## src/rtl/pc_pkg.sv

```systemverilog
// pc_pkg: shared definitions for the program-counter sequencer.
//   PC_SEL_W : width of the next-PC source select
//   pc_sel_t : next-PC source encoding; codes 5..7 are treated as increment
package pc_pkg;

   localparam int PC_SEL_W = 3;

   typedef enum logic [PC_SEL_W-1:0] {
      PC_INC  = 3'd0,
      PC_BR   = 3'd1,
      PC_JMP  = 3'd2,
      PC_CALL = 3'd3,
      PC_RET  = 3'd4
   } pc_sel_t;

endpackage

```

## src/rtl/pc_ras.sv

```systemverilog
// pc_ras: circular return-address stack.
//   i_clk     clock, rising edge
//   i_reset   asynchronous active-low reset
//   i_push    push i_data (push while full overwrites the oldest entry)
//   i_pop     pop top entry (pop while empty leaves the stack empty)
//   i_data    return address to push
//   o_top     current top-of-stack entry (valid only when not empty)
//   o_empty   stack holds no entries
//   o_full    stack holds RAS_DEPTH entries
//   o_ovf     one-cycle pulse after a push while full
//   o_unf     one-cycle pulse after a pop while empty
// Entry contents are not reset.
module pc_ras #(
   parameter int ADDR_W    = 7,
   parameter int RAS_DEPTH = 4
) (
   input  logic              i_clk,
   input  logic              i_reset,
   input  logic              i_push,
   input  logic              i_pop,
   input  logic [ADDR_W-1:0] i_data,
   output logic [ADDR_W-1:0] o_top,
   output logic              o_empty,
   output logic              o_full,
   output logic              o_ovf,
   output logic              o_unf
);

   localparam int PTR_W = $clog2(RAS_DEPTH);
   localparam int CNT_W = PTR_W + 1;
   localparam logic [PTR_W-1:0] PTR_ONE  = PTR_W'(1);
   localparam logic [CNT_W-1:0] CNT_ONE  = CNT_W'(1);
   localparam logic [CNT_W-1:0] CNT_FULL = CNT_W'(RAS_DEPTH);

   logic [ADDR_W-1:0] r_mem [RAS_DEPTH];
   logic [PTR_W-1:0]  r_ptr;   // next slot to write; top sits one below
   logic [CNT_W-1:0]  r_cnt;
   logic              r_ovf;
   logic              r_unf;
   logic              w_empty;
   logic              w_full;

   assign w_empty = (r_cnt == '0);
   assign w_full  = (r_cnt == CNT_FULL);

   // Pointer wraps naturally because the depth is a power of two, so a
   // push while full simply lands on the oldest entry.
   always_ff @(posedge i_clk) begin
      if (i_push) begin
         r_mem[r_ptr] <= i_data;
      end
   end

   always_ff @(posedge i_clk or negedge i_reset) begin
      if (!i_reset) begin
         r_ptr <= '0;
         r_cnt <= '0;
         r_ovf <= 1'b0;
         r_unf <= 1'b0;
      end else begin
         r_ovf <= i_push && w_full;
         r_unf <= i_pop && w_empty;
         if (i_push) begin
            r_ptr <= r_ptr + PTR_ONE;
            if (!w_full) begin
               r_cnt <= r_cnt + CNT_ONE;
            end
         end else if (i_pop && !w_empty) begin
            r_ptr <= r_ptr - PTR_ONE;
            r_cnt <= r_cnt - CNT_ONE;
         end
      end
   end

   assign o_top   = r_mem[r_ptr - PTR_ONE];
   assign o_empty = w_empty;
   assign o_full  = w_full;
   assign o_ovf   = r_ovf;
   assign o_unf   = r_unf;

endmodule

```

## src/rtl/pc_seq.sv

```systemverilog
// pc_seq: program-counter sequencer for the single-cycle core.
// Holds the PC and selects the next address from increment, relative branch,
// absolute jump, call, return or trap vector, with stall support.
// Optional feature macro: PC_RAS_EN (adds the return-address stack).
//   i_clk        clock, rising edge
//   i_reset      asynchronous active-low reset
//   i_stall      hold PC and RAS this cycle
//   i_trap       redirect to TRAP_VEC (overrides stall and select)
//   i_pc_sel     next-PC source (pc_sel_t)
//   i_br_off     signed branch offset
//   i_jmp_tgt    jump/call target; also fallback for RET on empty stack
//   o_pc         current PC (registered)
//   o_pc_plus1   o_pc + 1 (combinational)
//   o_ras_empty  RAS holds no entries
//   o_ras_full   RAS holds RAS_DEPTH entries
//   o_ras_ovf    one-cycle pulse after push while full
//   o_ras_unf    one-cycle pulse after pop while empty
module pc_seq
   import pc_pkg::*;
#(
   parameter int ADDR_W    = 7,
   parameter int RESET_VEC = 1,
   parameter int TRAP_VEC  = 0,
   parameter int RAS_DEPTH = 4
) (
   input  logic                i_clk,
   input  logic                i_reset,
   input  logic                i_stall,
   input  logic                i_trap,
   input  logic [PC_SEL_W-1:0] i_pc_sel,
   input  logic [ADDR_W-1:0]   i_br_off,
   input  logic [ADDR_W-1:0]   i_jmp_tgt,
   output logic [ADDR_W-1:0]   o_pc,
   output logic [ADDR_W-1:0]   o_pc_plus1,
   output logic                o_ras_empty,
   output logic                o_ras_full,
   output logic                o_ras_ovf,
   output logic                o_ras_unf
);

   localparam logic [ADDR_W-1:0] PC_ONE = ADDR_W'(1);
   localparam logic [ADDR_W-1:0] PC_RST = ADDR_W'(RESET_VEC);
   localparam logic [ADDR_W-1:0] PC_TRP = ADDR_W'(TRAP_VEC);

   logic [ADDR_W-1:0] r_pc;
   logic [ADDR_W-1:0] w_pc_next;
   logic [ADDR_W-1:0] w_pc_plus1;
   pc_sel_t           w_sel;

   assign w_sel      = pc_sel_t'(i_pc_sel);
   assign w_pc_plus1 = r_pc + PC_ONE;

`ifdef PC_RAS_EN
   logic              w_adv;
   logic              w_push;
   logic              w_pop;
   logic [ADDR_W-1:0] w_ras_top;
   logic              w_ras_empty;

   // Stack only moves on edges where the PC itself advances.
   assign w_adv  = !i_trap && !i_stall;
   assign w_push = w_adv && (w_sel == PC_CALL);
   assign w_pop  = w_adv && (w_sel == PC_RET);

   pc_ras #(
      .ADDR_W    (ADDR_W),
      .RAS_DEPTH (RAS_DEPTH)
   ) u_ras (
      .i_clk   (i_clk),
      .i_reset (i_reset),
      .i_push  (w_push),
      .i_pop   (w_pop),
      .i_data  (w_pc_plus1),
      .o_top   (w_ras_top),
      .o_empty (w_ras_empty),
      .o_full  (o_ras_full),
      .o_ovf   (o_ras_ovf),
      .o_unf   (o_ras_unf)
   );

   assign o_ras_empty = w_ras_empty;
`else
   assign o_ras_empty = 1'b1;
   assign o_ras_full  = 1'b0;
   assign o_ras_ovf   = 1'b0;
   assign o_ras_unf   = 1'b0;
`endif

   always_comb begin
      w_pc_next = w_pc_plus1;
      case (w_sel)
         PC_BR:   w_pc_next = r_pc + i_br_off;
         PC_JMP:  w_pc_next = i_jmp_tgt;
         PC_CALL: w_pc_next = i_jmp_tgt;
`ifdef PC_RAS_EN
         // Empty stack falls back to the jump target.
         PC_RET:  w_pc_next = w_ras_empty ? i_jmp_tgt : w_ras_top;
`else
         PC_RET:  w_pc_next = i_jmp_tgt;
`endif
         default: w_pc_next = w_pc_plus1;
      endcase
   end

   always_ff @(posedge i_clk or negedge i_reset) begin
      if (!i_reset) begin
         r_pc <= PC_RST;
      end else if (i_trap) begin
         r_pc <= PC_TRP;
      end else if (!i_stall) begin
         r_pc <= w_pc_next;
      end
   end

   assign o_pc       = r_pc;
   assign o_pc_plus1 = w_pc_plus1;

endmodule

```

## config.mk

```make
export PLATFORM = asap7
export DESIGN_NAME = pc_seq
export DESIGN_NICKNAME = d
export VERILOG_FILES = /design/src/rtl/pc_pkg.sv /design/src/rtl/pc_ras.sv /design/src/rtl/pc_seq.sv
export SDC_FILE = /design/constraint.sdc
export NUM_CORES = 1
export LEC_CHECK = 0
export CAP_MARGIN = 0
export CORE_MARGIN = 0.75
export CORE_UTILIZATION = 25
export CORNER = TC
export DETAILED_ROUTE_END_ITERATION = 12
export DONT_BUFFER_PORTS = 1
export PLACE_DENSITY = 0.43
export SLEW_MARGIN = 20
export SYNTH_ARGS = -nofsm -noshare
export SYNTH_HDL_FRONTEND = slang
export SYNTH_HIERARCHICAL = 1
export SYNTH_MINIMUM_KEEP_SIZE = 0
export SYNTH_SLANG_ARGS = --single-unit
```

## constraint.sdc

```tcl
# times in ps, capacitances in fF
create_clock -name i_clk -period 350 [get_ports i_clk]
set_input_delay 0 -clock i_clk [delete_from_list [all_inputs] [get_ports i_clk]]
set_output_delay 0 -clock i_clk [all_outputs]
set_load 2 [all_outputs]
```

# == Yosys cells after proc, flatten, opt, wreduce, memory -nomap -nowiden ==
# Cells that the tools add are included.
# word_totals
ff_bits,7
ram_bits,0
mem_bits_ro,0
in_bits,21
memories,0
output_inout_bits,18
latchBits,0
# classes
shift,0
n_mux,3
n_reduce_logical,1
mul,0
n_eq_ne,5
n_lt_le_gt_ge,0
addsub,2
bitwise,0
n_div,0
# op_table
cell,count
7-bit two-way mux,2
7-bit case mux with 2 select lines,1
"7-bit by 1-bit adder with 7-bit output, second input constant",1
7-bit adder,1
"3-bit by 2-bit == test with 1-bit output, second input constant",2
"3-bit by 1-bit == test with 1-bit output, second input constant",1
"3-bit == test, second input constant",1
3-bit OR reduction,1
"2-bit by 1-bit != test with 1-bit output, second input constant",1

# == Logic depth before layout (Yosys ltp) ==
# Gate-level depths: netlist of run 1.
# depth
word_depth,5
depth_mapped,9

# == Worst setup path before layout of run 1 ==
# Ideal clock, no wire load.
# synth_path
path_type,register -> register
start,"register r_pc[0], in the netlist o_pc[0]"
end,"register r_pc[4], in the netlist o_pc[4]"
period_less_slack_ps,329.3
slack_ps,20.7
stages_incl_launch_ff,10
setup_ps,19.9
path_buffers,1
required_time_ps,330.1
arrival_ps,309.5
path_cell_list,DFFASRHQNx1 > BUFx6f > INVx1 > AND2x2 > FAx1 > MAJx2 > MAJx2 > XNOR2x2 > AO21x1 > OA211x2
# synth_via
elab_chain_len,4
elab_cells_between_ends,5
# synth_lines
item,line,source
"start, declared",pc_seq.sv:45,logic [ADDR_W-1:0] r_pc;
"start signal, assigned",pc_seq.sv:111,r_pc <= w_pc_next;
7-bit by 1-bit adder with 7-bit output / 7-bit adder (equally long branches),"pc_seq.sv:51, pc_seq.sv:92",
7-bit case mux with 2 select lines *,pc_seq.sv:91,case (w_sel)
7-bit two-way mux *,pc_seq.sv:110,end else if (!i_stall) begin
7-bit two-way mux *,pc_seq.sv:108,end else if (i_trap) begin
# Mark *: on every way between the ends. The rest lies on a longest branch, timed or not. The select of a mux whose other input is x is not followed.
# A chain may end at the register's enable or synchronous reset.

# == Worst setup path after layout of run 1 ==
# Ends and elaborated chain as after synthesis.

==> results.md, run 1 <==
* Antenna Nets Post-Route at 0
* NetSw at around 31 µW
* Area share of fa/ha/maj cells after synthesis at 4.53%
* Post-route worst setup slack at about 39 ps
* CTS Root Cell: BUFx2
* CP startpoint kind: register
* Internal at 51.0 µW
* Global route overflow at 0
* Placement Rows at 26
* Total detailed-routing wirelength at just over 300 µm
* Hold-fix buffers, CTS at 7
* Gr busiest metal: M3
* Fraction of synthesized cell area in xor and xnor cells at between 15 and 20%
* Clock H-tree levels at 1
* Vias post-DR at 1068
* Power Total at between 80 and 90 µW
* Clock power share at roughly 24%
* Die Ht at between 8 and 9 µm
* Period utilisation layout at 88.9%
* Residual DRC count at 0
* First-pass GRT wire length at about 470 µm
* Drt via density at approximately 6
* Post-CTS Resized at 0
* Final Skew at around 2.0 ps
* Pin count of the biggest net entering global routing at 10
* Slew Limit Fails at 0
* Post-CTS Setup Inserts at 0
* Die ar. at just under 80 µm²
* FF+latch area at about 2.7 µm²
* Most frequent CP cell: MAJx2
* Worst Path Buf+Inv at 1
* Register bit total from synthesis at 7
* Dpl cells at approximately 170
* Wire per inst at ~1.8 µm
* Fmax at 3210 MHz
* Vias in the first global route at about 1000
* # nets final at between 100 and 150
* Outcome: completed
* Port bufs at 0
* Sw frac at about two fifths
* Fillers at 279
* Mapped cell area at roughly 13 µm²
* Mapped Avg Cell Area at 0.121 µm²
* Simple-gate share of the synthesized area at between 10% and 20%
* M3 Usage GRT at 10.3%
* Worst skew pair latency at around 37 ps
* Peak VDD IR at 0.743 mV
* Post-place setup slack at 41.9 ps
* Netlist cell types at 28
* Layout cell share with drive strength beyond 1 at 37.6%
* Sequential area share after synthesis at just over 20%
* Starting Density at ~26%
* Iter 0 DRT Violations at 34
* GR Util M2 at 9.73%
* Sequential power share at a little over a quarter
* WS Path Type: register to register
* Core area at 50.8 µm²
* Worst Path Required at around 370 ps
* Io pins at 39
* Gate count of the mapped netlist at around 110
* CP Cell Sequence: INVx1 > AND2x2 > FAx1 > MAJx2 > MAJx2 > XNOR2x2 > AO21x1 > OA211x2
* Gate power share at approximately half
* Placed instance area at approximately 15 µm²
* Clock sink count at 7
* Diodes inserted at 0
* Final setup viols at 0
* Top cell family by delay on the critical path: adder cells
* Fin crit period at around 310 ps
* Slowest library cell on the worst path: DFFASRHQNx1
* Leakage power at about 0.01 µW
* RSZ-0062 raised after global routing: no
* Synth Warn # at 32
* R2R Path Start: o_pc[0]
* Largest stage delay on the critical path at a little under 80 ps
* Hold Crit Start: i_stall
* TNS Setup at 0 ps
* Largest family of logic cells by synthesized area: compound AO/OA/AOI/OAI gates
* Dpl hpwl at between 200 and 300 µm
* Clock-pin slew on the worst setup and hold paths at around 15 ps
* GR Util All Layers at 4.97%
* CTS tree: built
* Design Area, Final at 15.6 µm²
* Worst Setup SP: o_pc[0]
* CTS Buffer Depth at 2
* Worst min path class: input port to register
* Area growth syn-to-layout at 18.1%
* Pwr/cell area at approximately 5300 nW/µm²
* Die outline width at around 9 µm
* Total CTS buffers at 3
* Final Non-Filler Cells at approximately 180
* Final Hold Fails at 0
* Routing usage on M4 at around 1.4%
* Multi-input gate area at ~9 µm²
* Relative slew slack at between 70 and 80%
* First-pass iteration count of the detailed router at 2
* Worst-Margin Slew at roughly 78 ps
* Max_cap viols at 0
* Crit path arrival time at about 330 ps
* Compound-Gate Fraction of Synth Area at 30.4%
* CP max FO at 6
* Number of flip-flops under the largest register name at 7
* Crit end category: register
* GP Congestion at approximately 0.50
-- layer usage --
layer  wire length, µm  up-vias
M1                   -      389
M6                   0        0
M4                  27       27
M5                  25        0
M2                 110      568
M7                   0        -
M3                 147       84
-- area by class of cell --
cell class	count	area share, %
Tap cell	52	9.73
Multi-Input combinational cell	76	58.6
Timing Repair Buffer	10	4.96
Sequential cell	7	17.0
Tie cell	11	3.09
Clock buffer	4	1.87
Inverter	17	4.77
-- path summary, 6_finish.rpt --
check | endpoint | slack [ps] | depth (start not counted)
min in group asynchronous | o_pc[3] | 5 | 4
max in group asynchronous | o_pc[0] | 316 | 4
min | o_pc[1] | 0.7 | 3
min reg2reg | o_pc[4] | 116 | 2
max reg2reg | o_pc[4] | 39 | 8
max | o_pc[4] | 39 | 8
-- Yosys cell counts --
master | instances | area (µm²)
AND3x1 | 5 | 0.437
OR2x2 | 1 | 0.0875
NAND2x1 | 4 | 0.350
AO21x1 | 8 | 0.700
AO32x1 | 3 | 0.350
AOI22x1 | 1 | 0.146
MAJx2 | 3 | 0.394
FAx1 | 1 | 0.204
OA21x2 | 3 | 0.306
TIEHIx1 | 1 | 0.0437
INVx1 | 17 | 0.744
AO22x1 | 5 | 0.656
XNOR2x2 | 12 | 1.92
OAI21x1 | 3 | 0.350
DFFASRHQNx1 | 7 | 2.65
OA211x2 | 4 | 0.467
AO211x2 | 1 | 0.233
AND2x2 | 7 | 0.612
OA31x2 | 1 | 0.219
XNOR2x1 | 1 | 0.175
NOR3x1 | 1 | 0.160
XOR2x2 | 1 | 0.160
OR3x1 | 4 | 0.350
TIELOx1 | 1 | 0.0437
BUFx2 | 6 | 0.437
NOR2x1 | 3 | 0.262
BUFx6f | 1 | 0.146
AO221x1 | 4 | 0.583
-- worst reg2reg max path: cells and delay by family (launching register included) --
kind	cells	stage delay, ps
fa+ha+maj	3	93
flops	1	79
compound gates	2	42
xor+xnor	1	31
simple gates	1	24
buf+inv	1	24
-- through the flow --
| stage | util [%] | hold slack, ps |
|---|---|---|
| finish | 30.7 | 0.698 |
| global route | 30.7 | 1.05 |
| CTS | 30.7 | 0.0422 |
| detailed placement | 29.1 | -25.3 |
| global placement | 29.1 | -25.2 |
| floorplan | - | -26.7 |
-- cell usage in the layout, fill, tap and decap left out, types with 4 or more instances in the layout --
cell type,Yosys,routed
AND2x2,7,7
XNOR2x2,12,12
AO21x1,8,8
NAND2x1,4,4
OA211x2,4,4
OR3x1,4,4
AO22x1,5,5
TIEHIx1,1,8
BUFx2,6,11
AND3x1,5,5
DFFASRHQNx1,7,7
AO221x1,4,4
INVx1,17,17
-- cells by family after synthesis --
group | after synthesis
other | 2
DFF | 7
adders and majority gates | 4
and+or+nand+nor | 25
buffers and inverters | 24
xor gates and xnor gates | 14
AOI/OAI and AO/OA | 33
-- power by group through the flow --
stage                     combinational, µW  sequential (µW)  clock, µW
after detailed placement               39.0             21.7          0
after CTS                              41.4             21.3       20.3
after global placement                 38.9             21.6          0
after floorplan                        37.8             20.5          0
final                                  41.1             21.4       19.8
after global routing                   43.3             21.5       21.3
Note: power is estimated with default switching activity, not from simulation.
==> run 2, diff against run 1 <==
--- a/config.mk
+++ b/config.mk
@@ -6,12 +6,12 @@
 export NUM_CORES = 1
 export LEC_CHECK = 0
 export CAP_MARGIN = 0
-export CORE_MARGIN = 0.75
-export CORE_UTILIZATION = 25
+export CORE_MARGIN = 1.5
+export CORE_UTILIZATION = 45
 export CORNER = TC
 export DETAILED_ROUTE_END_ITERATION = 12
 export DONT_BUFFER_PORTS = 1
-export PLACE_DENSITY = 0.43
+export PLACE_DENSITY = 0.64
 export SLEW_MARGIN = 20
 export SYNTH_ARGS = -nofsm -noshare
 export SYNTH_HDL_FRONTEND = slang
==> run 2 against run 1 <==
Net effect: worst hold slack better by 2.4 ps; combinational power hardly changed; fmax is 1.1% higher; largest cell class unchanged; register-to-register slack better by 4 ps; via count is 3.6% lower; total power is 0.49% higher; cell count is 7.3% lower.
==> results.md, run 2 (synthesis results as in run 1) <==
* Worst Path Buf+Inv at 1 (unchanged)
* Total CTS buffers at 3 (unchanged)
* Die ar. at 70.8 µm² (-7.8%)
* Fmax at 3250 MHz (+1.1%)
* Worst Path Required at 369 ps (about the same)
* Iter 0 DRT Violations at 27 (-21%)
* Area growth syn-to-layout at 15.6%
* FF+latch area at 2.65 µm² (unchanged)
* CTS Root Cell: BUFx2
* TNS Setup at 0 ps (unchanged)
* Final Skew at 2.27 ps (+0.303 ps)
* Starting Density at 47.6% (+22 points)
* Number of flip-flops under the largest register name at 7 (unchanged)
* Die outline width at 8.41 µm (-4.0%)
* CP Cell Sequence: INVx1 > AND2x2 > FAx1 > MAJx2 > MAJx2 > XNOR2x2 > AO21x1 > OA211x2
* Layout cell share with drive strength beyond 1 at 38.1% (+0.50 points)
* Port bufs at 0 (unchanged)
* Post-place setup slack at 46.3 ps (+4.38 ps)
* Period utilisation layout at 87.9% (-1.0 points)
* Drt via density at 6.28 (+4.1%)
* Final Non-Filler Cells at 164 (-7.3%)
* Worst min path class: input port to register
* Relative slew slack at 77.2% (+1.6 points)
* Placement Rows at 19 (-27%)
* Most common cell after layout, fill and taps aside: INVx1
* Core area at 27.7 µm² (-45%)
* Clock sink count at 7 (unchanged)
* Dpl cells at 152 (-8.4%)
* Crit end category: register
* Pwr/cell area at 5430 nW/µm² (+2.7%)
* First-pass GRT wire length at 465 µm (-1.1%)
* Dpl hpwl at 256 µm (-1.8%)
* Io pins at 39 (unchanged)
* Multi-input gate area at 9.13 µm² (unchanged)
* # nets final at 149 (+0.68%)
* Pin count of the biggest net entering global routing at 10 (unchanged)
* Post-route worst setup slack at 42.5 ps (+3.51 ps)
* Max_cap viols at 0 (unchanged)
* Worst-Margin Slew at 72.9 ps (-5.07 ps)
* Outcome: completed
* Top cell family by delay on the critical path: adder cells
* Wire per inst at 1.79 µm (+2.0%)
* Final setup viols at 0 (unchanged)
* Crit path arrival time at 327 ps (-3 ps)
* Clock-pin slew on the worst setup and hold paths at 16 ps (about the same)
* Diodes inserted at 0 (unchanged)
* CTS tree: built
* Total detailed-routing wirelength at 293 µm (-5.5%)
* Residual DRC count at 0 (unchanged)
* CP startpoint kind: register
* Largest stage delay on the critical path at 76 ps (-3 ps)
* GP Congestion at 0.476 (-4.0%)
* Slew Limit Fails at 0 (unchanged)
* Fin crit period at 308 ps (-3.51 ps)
* Die Ht at 8.41 µm (-4.0%)
* First-pass iteration count of the detailed router at 3 (+1)
* Clock H-tree levels at 1 (unchanged)
* CTS Buffer Depth at 2 (unchanged)
* Global route overflow at 0 (unchanged)
* Most frequent cells in the layout: INVx1 (17), XNOR2x2 (12), BUFx2 (12)
* Most frequent CP cell: MAJx2
* Slowest library cell on the worst path: DFFASRHQNx1
* Antenna Nets Post-Route at 0 (unchanged)
* Fillers at 158 (-43%)
* Leakage power at 0.0102 µW (+0.67%)
* Worst skew pair latency at 37 ps (about the same)
* Final Hold Fails at 0 (unchanged)
* RSZ-0062 raised after global routing: no
* CP max FO at 5 (-1)
* Power Total at 82.7 µW (+0.49%)
* Peak VDD IR at 2.35 mV (+220%)
* Minimum hold slack at 3.10 ps (+2.40 ps)
* Vias in the first global route at 1021 (+0.69%)
* WS Path Type: register to register
* GR Util All Layers at 5.18% (+0.22 points)
* Vias post-DR at 1030 (-3.6%)
[run 2: final timing paths]
path | slack [ps] | startpoint | depth (start not counted) | endpoint
worst max-delay path | 42 | o_pc[0] | 8 | o_pc[4]
worst min-delay path | 3 | i_jmp_tgt[5] | 3 | o_pc[5]
worst max register to register | 42 | o_pc[0] | 8 | o_pc[4]
worst min register to register | 113 | o_pc[4] | 2 | o_pc[4]
max in group asynchronous | 317 | i_reset | 4 | o_pc[0]
min in group asynchronous | 3 | i_reset | 4 | o_pc[3]
[run 2: layer usage]
layer  vias up  track usage, %  wire (µm)
M7           -               0          0
M6           0               0          0
M2         536            10.1         96
M5           0            3.31         35
M4          30            2.48         30
M3          73            9.70        131
M1         391               -          -
[run 2: worst min-delay path, stage by stage]
cell,delay (ps)
AO32x1,16
AO21x1,19
AO21x1,18
[run 2: layout make-up]
type,count,area share (%)
repair buffers,11,5.54
well taps,38,7.27
multi-input cells,76,59.8
tie cells,11,3.15
clock buffers,4,1.91
flip-flops and latches,7,17.4
inverters,17,4.88
[run 2: stage by stage]
| step | util [%] | cell area [µm²] |
|---|---|---|
| after CTS | 54.8 | 15.2 |
| final | 55.1 | 15.3 |
| after floorplan | - | 13.6 |
| after global routing | 55.1 | 15.3 |
| after global placement | 51.9 | 14.4 |
| after detailed placement | 51.9 | 14.4 |
[run 2: where the power goes]
part | total [µW] | internal, µW | leakage (µW) | switching [µW]
combinational | 41.2 | 21.5 | 0.00887 | 19.7
sequential | 21.2 | 18.2 | 0.00109 | 3.06
clock | 20.3 | 11.5 | 0.000273 | 8.78
total | 82.7 | 51.2 | 0.0102 | 31.6
[run 2: timing repair]
action                     in CTS  in global routing
setup endpoints to repair       0                  0
setup buffers                   0                  0
hold endpoints to repair       14                  1
gates resized for setup         0                  0
hold buffers                    7                  1
==> run 3, diff against run 2 <==
--- a/config.mk
+++ b/config.mk
@@ -11,10 +11,8 @@
 export CORNER = TC
 export DETAILED_ROUTE_END_ITERATION = 12
 export DONT_BUFFER_PORTS = 1
-export PLACE_DENSITY = 0.64
-export SLEW_MARGIN = 20
+export PLACE_DENSITY = 0.66
+export SLEW_MARGIN = 15
 export SYNTH_ARGS = -nofsm -noshare
 export SYNTH_HDL_FRONTEND = slang
-export SYNTH_HIERARCHICAL = 1
-export SYNTH_MINIMUM_KEEP_SIZE = 0
 export SYNTH_SLANG_ARGS = --single-unit
==> constraint.sdc (replaced) <==
# times in ps, capacitances in fF
create_clock -name i_clk -period 280 [get_ports i_clk]
set_input_delay 0 -clock i_clk [delete_from_list [all_inputs] [get_ports i_clk]]
set_output_delay 0 -clock i_clk [all_outputs]
set_load 2 [all_outputs]
==> run 3 against run 2 <==
Net effect: the flow now finishes with violations (negative setup slack); clock power increased by 84%; non-clock buffer count is 10 higher; critical path type unchanged; fmax increased by 3.5%; wire length up 5.1%; die area is the same; highest routed layer unchanged; clock-buffer cell count unchanged; via count increased by 5.2%; combinational power rose by 40%; global-route usage rose by 0.18 points; largest cell class unchanged; area after synthesis did not move; sequential share of layout area shrank 1.3 points; total power rose by 46%.
==> results.md, run 3 <==
* Outcome: complete, but fails checks
* Violated checks: negative setup slack
* CTS Root Cell: BUFx2
* Worst min path class: input port to register
* Uppermost routed layer: M5
* Most common cell after layout, fill and taps aside: INVx1
* FFs w/ async S/R, synth at 100% (unchanged)
* Vias in the first global route at 1092 (+7.0%)
* Leakage power at 0.0128 µW (+25%)
* Worst skew pair latency at 37 ps (about the same)
* WS Path Type: register to register
* Vias post-DR at 1084 (+5.2%)
* Pwr/cell area at 7310 nW/µm² (+35%)
* Leading area contributor after synthesis: DFFASRHQNx1
* Fmax at 3370 MHz (+3.5%)
* Post-route worst setup slack at -17.2 ps (-59.6 ps)
* Core area at 27.7 µm² (unchanged)
* Wire per inst at 1.77 µm (-0.92%)
* Slew Limit Fails at 0 (unchanged)
* CP max FO at 7 (+2)
* Reg-to-reg setup timing slack at -17 ps (-60 ps)
* Iter 0 DRT Violations at 29 (+7.4%)
* Register bit total from synthesis at 7 (unchanged)
* Clock sink count at 7 (unchanged)
* Sw frac at 34.5% (-3.7 points)
* M3 routed WL at 141 µm (+7.6%)
* Die ar. at 70.8 µm² (unchanged)
* Io pins at 39 (unchanged)
* Placement Rows at 19 (unchanged)
* Die outline width at 8.41 µm (unchanged)
* GR Util All Layers at 5.37% (+0.18 points)
* Total CTS buffers at 3 (unchanged)
* Pin count of the biggest net entering global routing at 10 (unchanged)
* Mapped Avg Cell Area at 0.121 µm² (unchanged)
* GP Congestion at 0.507 (+6.5%)
* Relative slew slack at 80.6% (+3.3 points)
* # nets final at 159 (+6.7%)
* Gate count of the mapped netlist at 109 (unchanged)
* Drt via density at 6.23 (-0.81%)
* Global route overflow at 0 (unchanged)
* Final Hold Fails at 0 (unchanged)
* Max_cap viols at 0 (unchanged)
* Synth Warn # at 1 (-97%)
* NetSw at 41.6 µW (+32%)
* Port bufs at 0 (unchanged)
* M4 routed wirelength at 30 µm (unchanged)
* First-pass iteration count of the detailed router at 2 (-1)
* Worst-Margin Slew at 62.2 ps (-10.7 ps)
* Diodes inserted at 0 (unchanged)
* Crit path arrival time at 329 ps (+3 ps)
* Mapped cell area at 13.2 µm² (unchanged)
* Final Skew at 0.897 ps (-1.38 ps)
* Post-place setup slack at -22.3 ps (-68.6 ps)
* Total detailed-routing wirelength at 308 µm (+5.1%)
* Layout cell share with drive strength beyond 1 at 43.4% (+5.3 points)
* Fin crit period at 297 ps (-10.4 ps)
* Final setup viols at 6 (+6)
* CTS Buffer Depth at 2 (unchanged)
* Internal at 79.0 µW (+54%)
* Crit end category: register
* Clock H-tree levels at 1 (unchanged)
* Minimum hold slack at 1.11 ps (-2.00 ps)
* Top_reg_cell synth: DFFASRHQNx1
* Area growth syn-to-layout at 25.1%
* Share of the synthesized area in the top cell type at 20.1% (unchanged)
* Antenna Nets Post-Route at 0 (unchanged)
* Die Ht at 8.41 µm (unchanged)
* Synth area leaders: DFFASRHQNx1 (20%), XNOR2x2 (15%), INVx1 (5.6%)
* Cell with the most instances after synthesis: INVx1
* Peak VDD IR at 5.65 mV (+140%)
* Starting Density at 47.6% (unchanged)
* Clock-pin slew on the worst setup and hold paths at 15 ps (about the same)
* Worst Path Required at 312 ps (-57 ps)
* CTS tree: built
* Sequential area share after synthesis at 20.1% (unchanged)
* M2 WL at 106 µm (+10%)
* Number of flip-flops under the largest register name at 7 (unchanged)
* Sequential power share at 21.1% (-4.6 points)
* Gate power share at 47.9% (-1.9 points)
* First-pass GRT wire length at 477 µm (+2.6%)
* CP startpoint kind: register
* Clock power share at 30.9% (+6.4 points)
* RSZ-0062 raised after global routing: yes
* Residual DRC count at 0 (unchanged)
* Netlist cell types at 28 (unchanged)
* Dpl hpwl at 271 µm (+5.9%)
* Period utilisation layout at 106% (+18 points)
* Synth top cells by count: INVx1 (17), XNOR2x2 (12), AO21x1 (8)
* Most frequent cells in the layout: INVx1 (16), XNOR2x2 (12), BUFx3 (12)
## run 3: cell count changes in the layout (fill, tap and decap cells not counted)
cell and change:
AND2x4 +1, BUFx6f +2, AND2x2 -1, INVx1 -1, INVx5 +1, BUFx3 +9, BUFx10 +1, BUFx2 -2
## run 3: path summary, 6_finish.rpt
kind                         start  cells past startpoint      end
min                        i_stall                      3  o_pc[1]
max in group asynchronous  i_reset                      4  o_pc[0]
max                        o_pc[0]                      8  o_pc[4]
min reg2reg                o_pc[0]                      3  o_pc[0]
max reg2reg                o_pc[0]                      8  o_pc[4]
min in group asynchronous  i_reset                      4  o_pc[3]
## run 3: through the flow
stage / setup TNS (ps) / power (µW) / instance area (µm²) / util, % / std cells
2_1_floorplan: -100 / 73.6 / 13.7 / - / 118
3_3_place_gp: -60.7 / 80.1 / 15.3 / 55.2 / 161
3_5_place_dp: -69.8 / 80.5 / 15.3 / 55.2 / 161
4_1_cts: -64.6 / 121 / 16.5 / 59.6 / 174
5_1_grt: -90.4 / 125 / 16.5 / 59.6 / 174
6_report: -62.5 / 121 / 16.5 / 59.6 / 174
## run 3: cell type report
type,instances,area [µm²]
clock buffer,4,0.423
timing repair buffer,21,1.85
tie,11,0.481
fill,157,11.2
sequential,7,2.65
multi-input combinational,76,9.19
tap,38,1.11
inverter,17,0.802
## run 3: logic make-up (layout without fill, tap and decap cells)
group | Yosys count | count (layout) | synth area share [%]
AOI/OAI and AO/OA | 33 | 33 | 30.4
xor gates and xnor gates | 14 | 14 | 17.1
adders and majority gates | 4 | 4 | 4.53
DFF | 7 | 7 | 20.1
other | 2 | 11 | 0.663
and+or+nand+nor | 25 | 25 | 17.1
buffers and inverters | 24 | 42 | 10.1
## run 3: critical path, stage by stage (launching register included)
cell	delay (ps)
DFFASRHQNx1	77
BUFx6f	32
OR3x1	31
OR2x2	27
BUFx6f	18
XNOR2x2	26
AO22x1	26
AO21x1	22
OA211x2	31
## run 3: repair_timing
action | CTS | global route
endpoints found under the setup margin | 7 | 7
setup buffers | 2 | 0
hold buffers | 7 | 0
pin swaps | 7 | 2
cloned | 0 | 0
gates resized for setup | 1 | 0
hold endpoints to repair | 14 | 0
## run 3: metal layers
metal  up-vias  track usage, %
M5           0            3.00
M1         413               -
M4          32            2.54
M3          65            10.7
M7           -               0
M6           0               0
M2         574            10.1
## run 3: power by group through the flow
stage	Sequential [µW]	Combinational (µW)	Clock (µW)
after global routing	25.6	60.2	39.0
after floorplan	25.6	48.0	0
after global placement	25.8	54.2	0
after detailed placement	25.7	54.8	0
final	25.5	57.8	37.3
after CTS	25.5	58.0	37.9
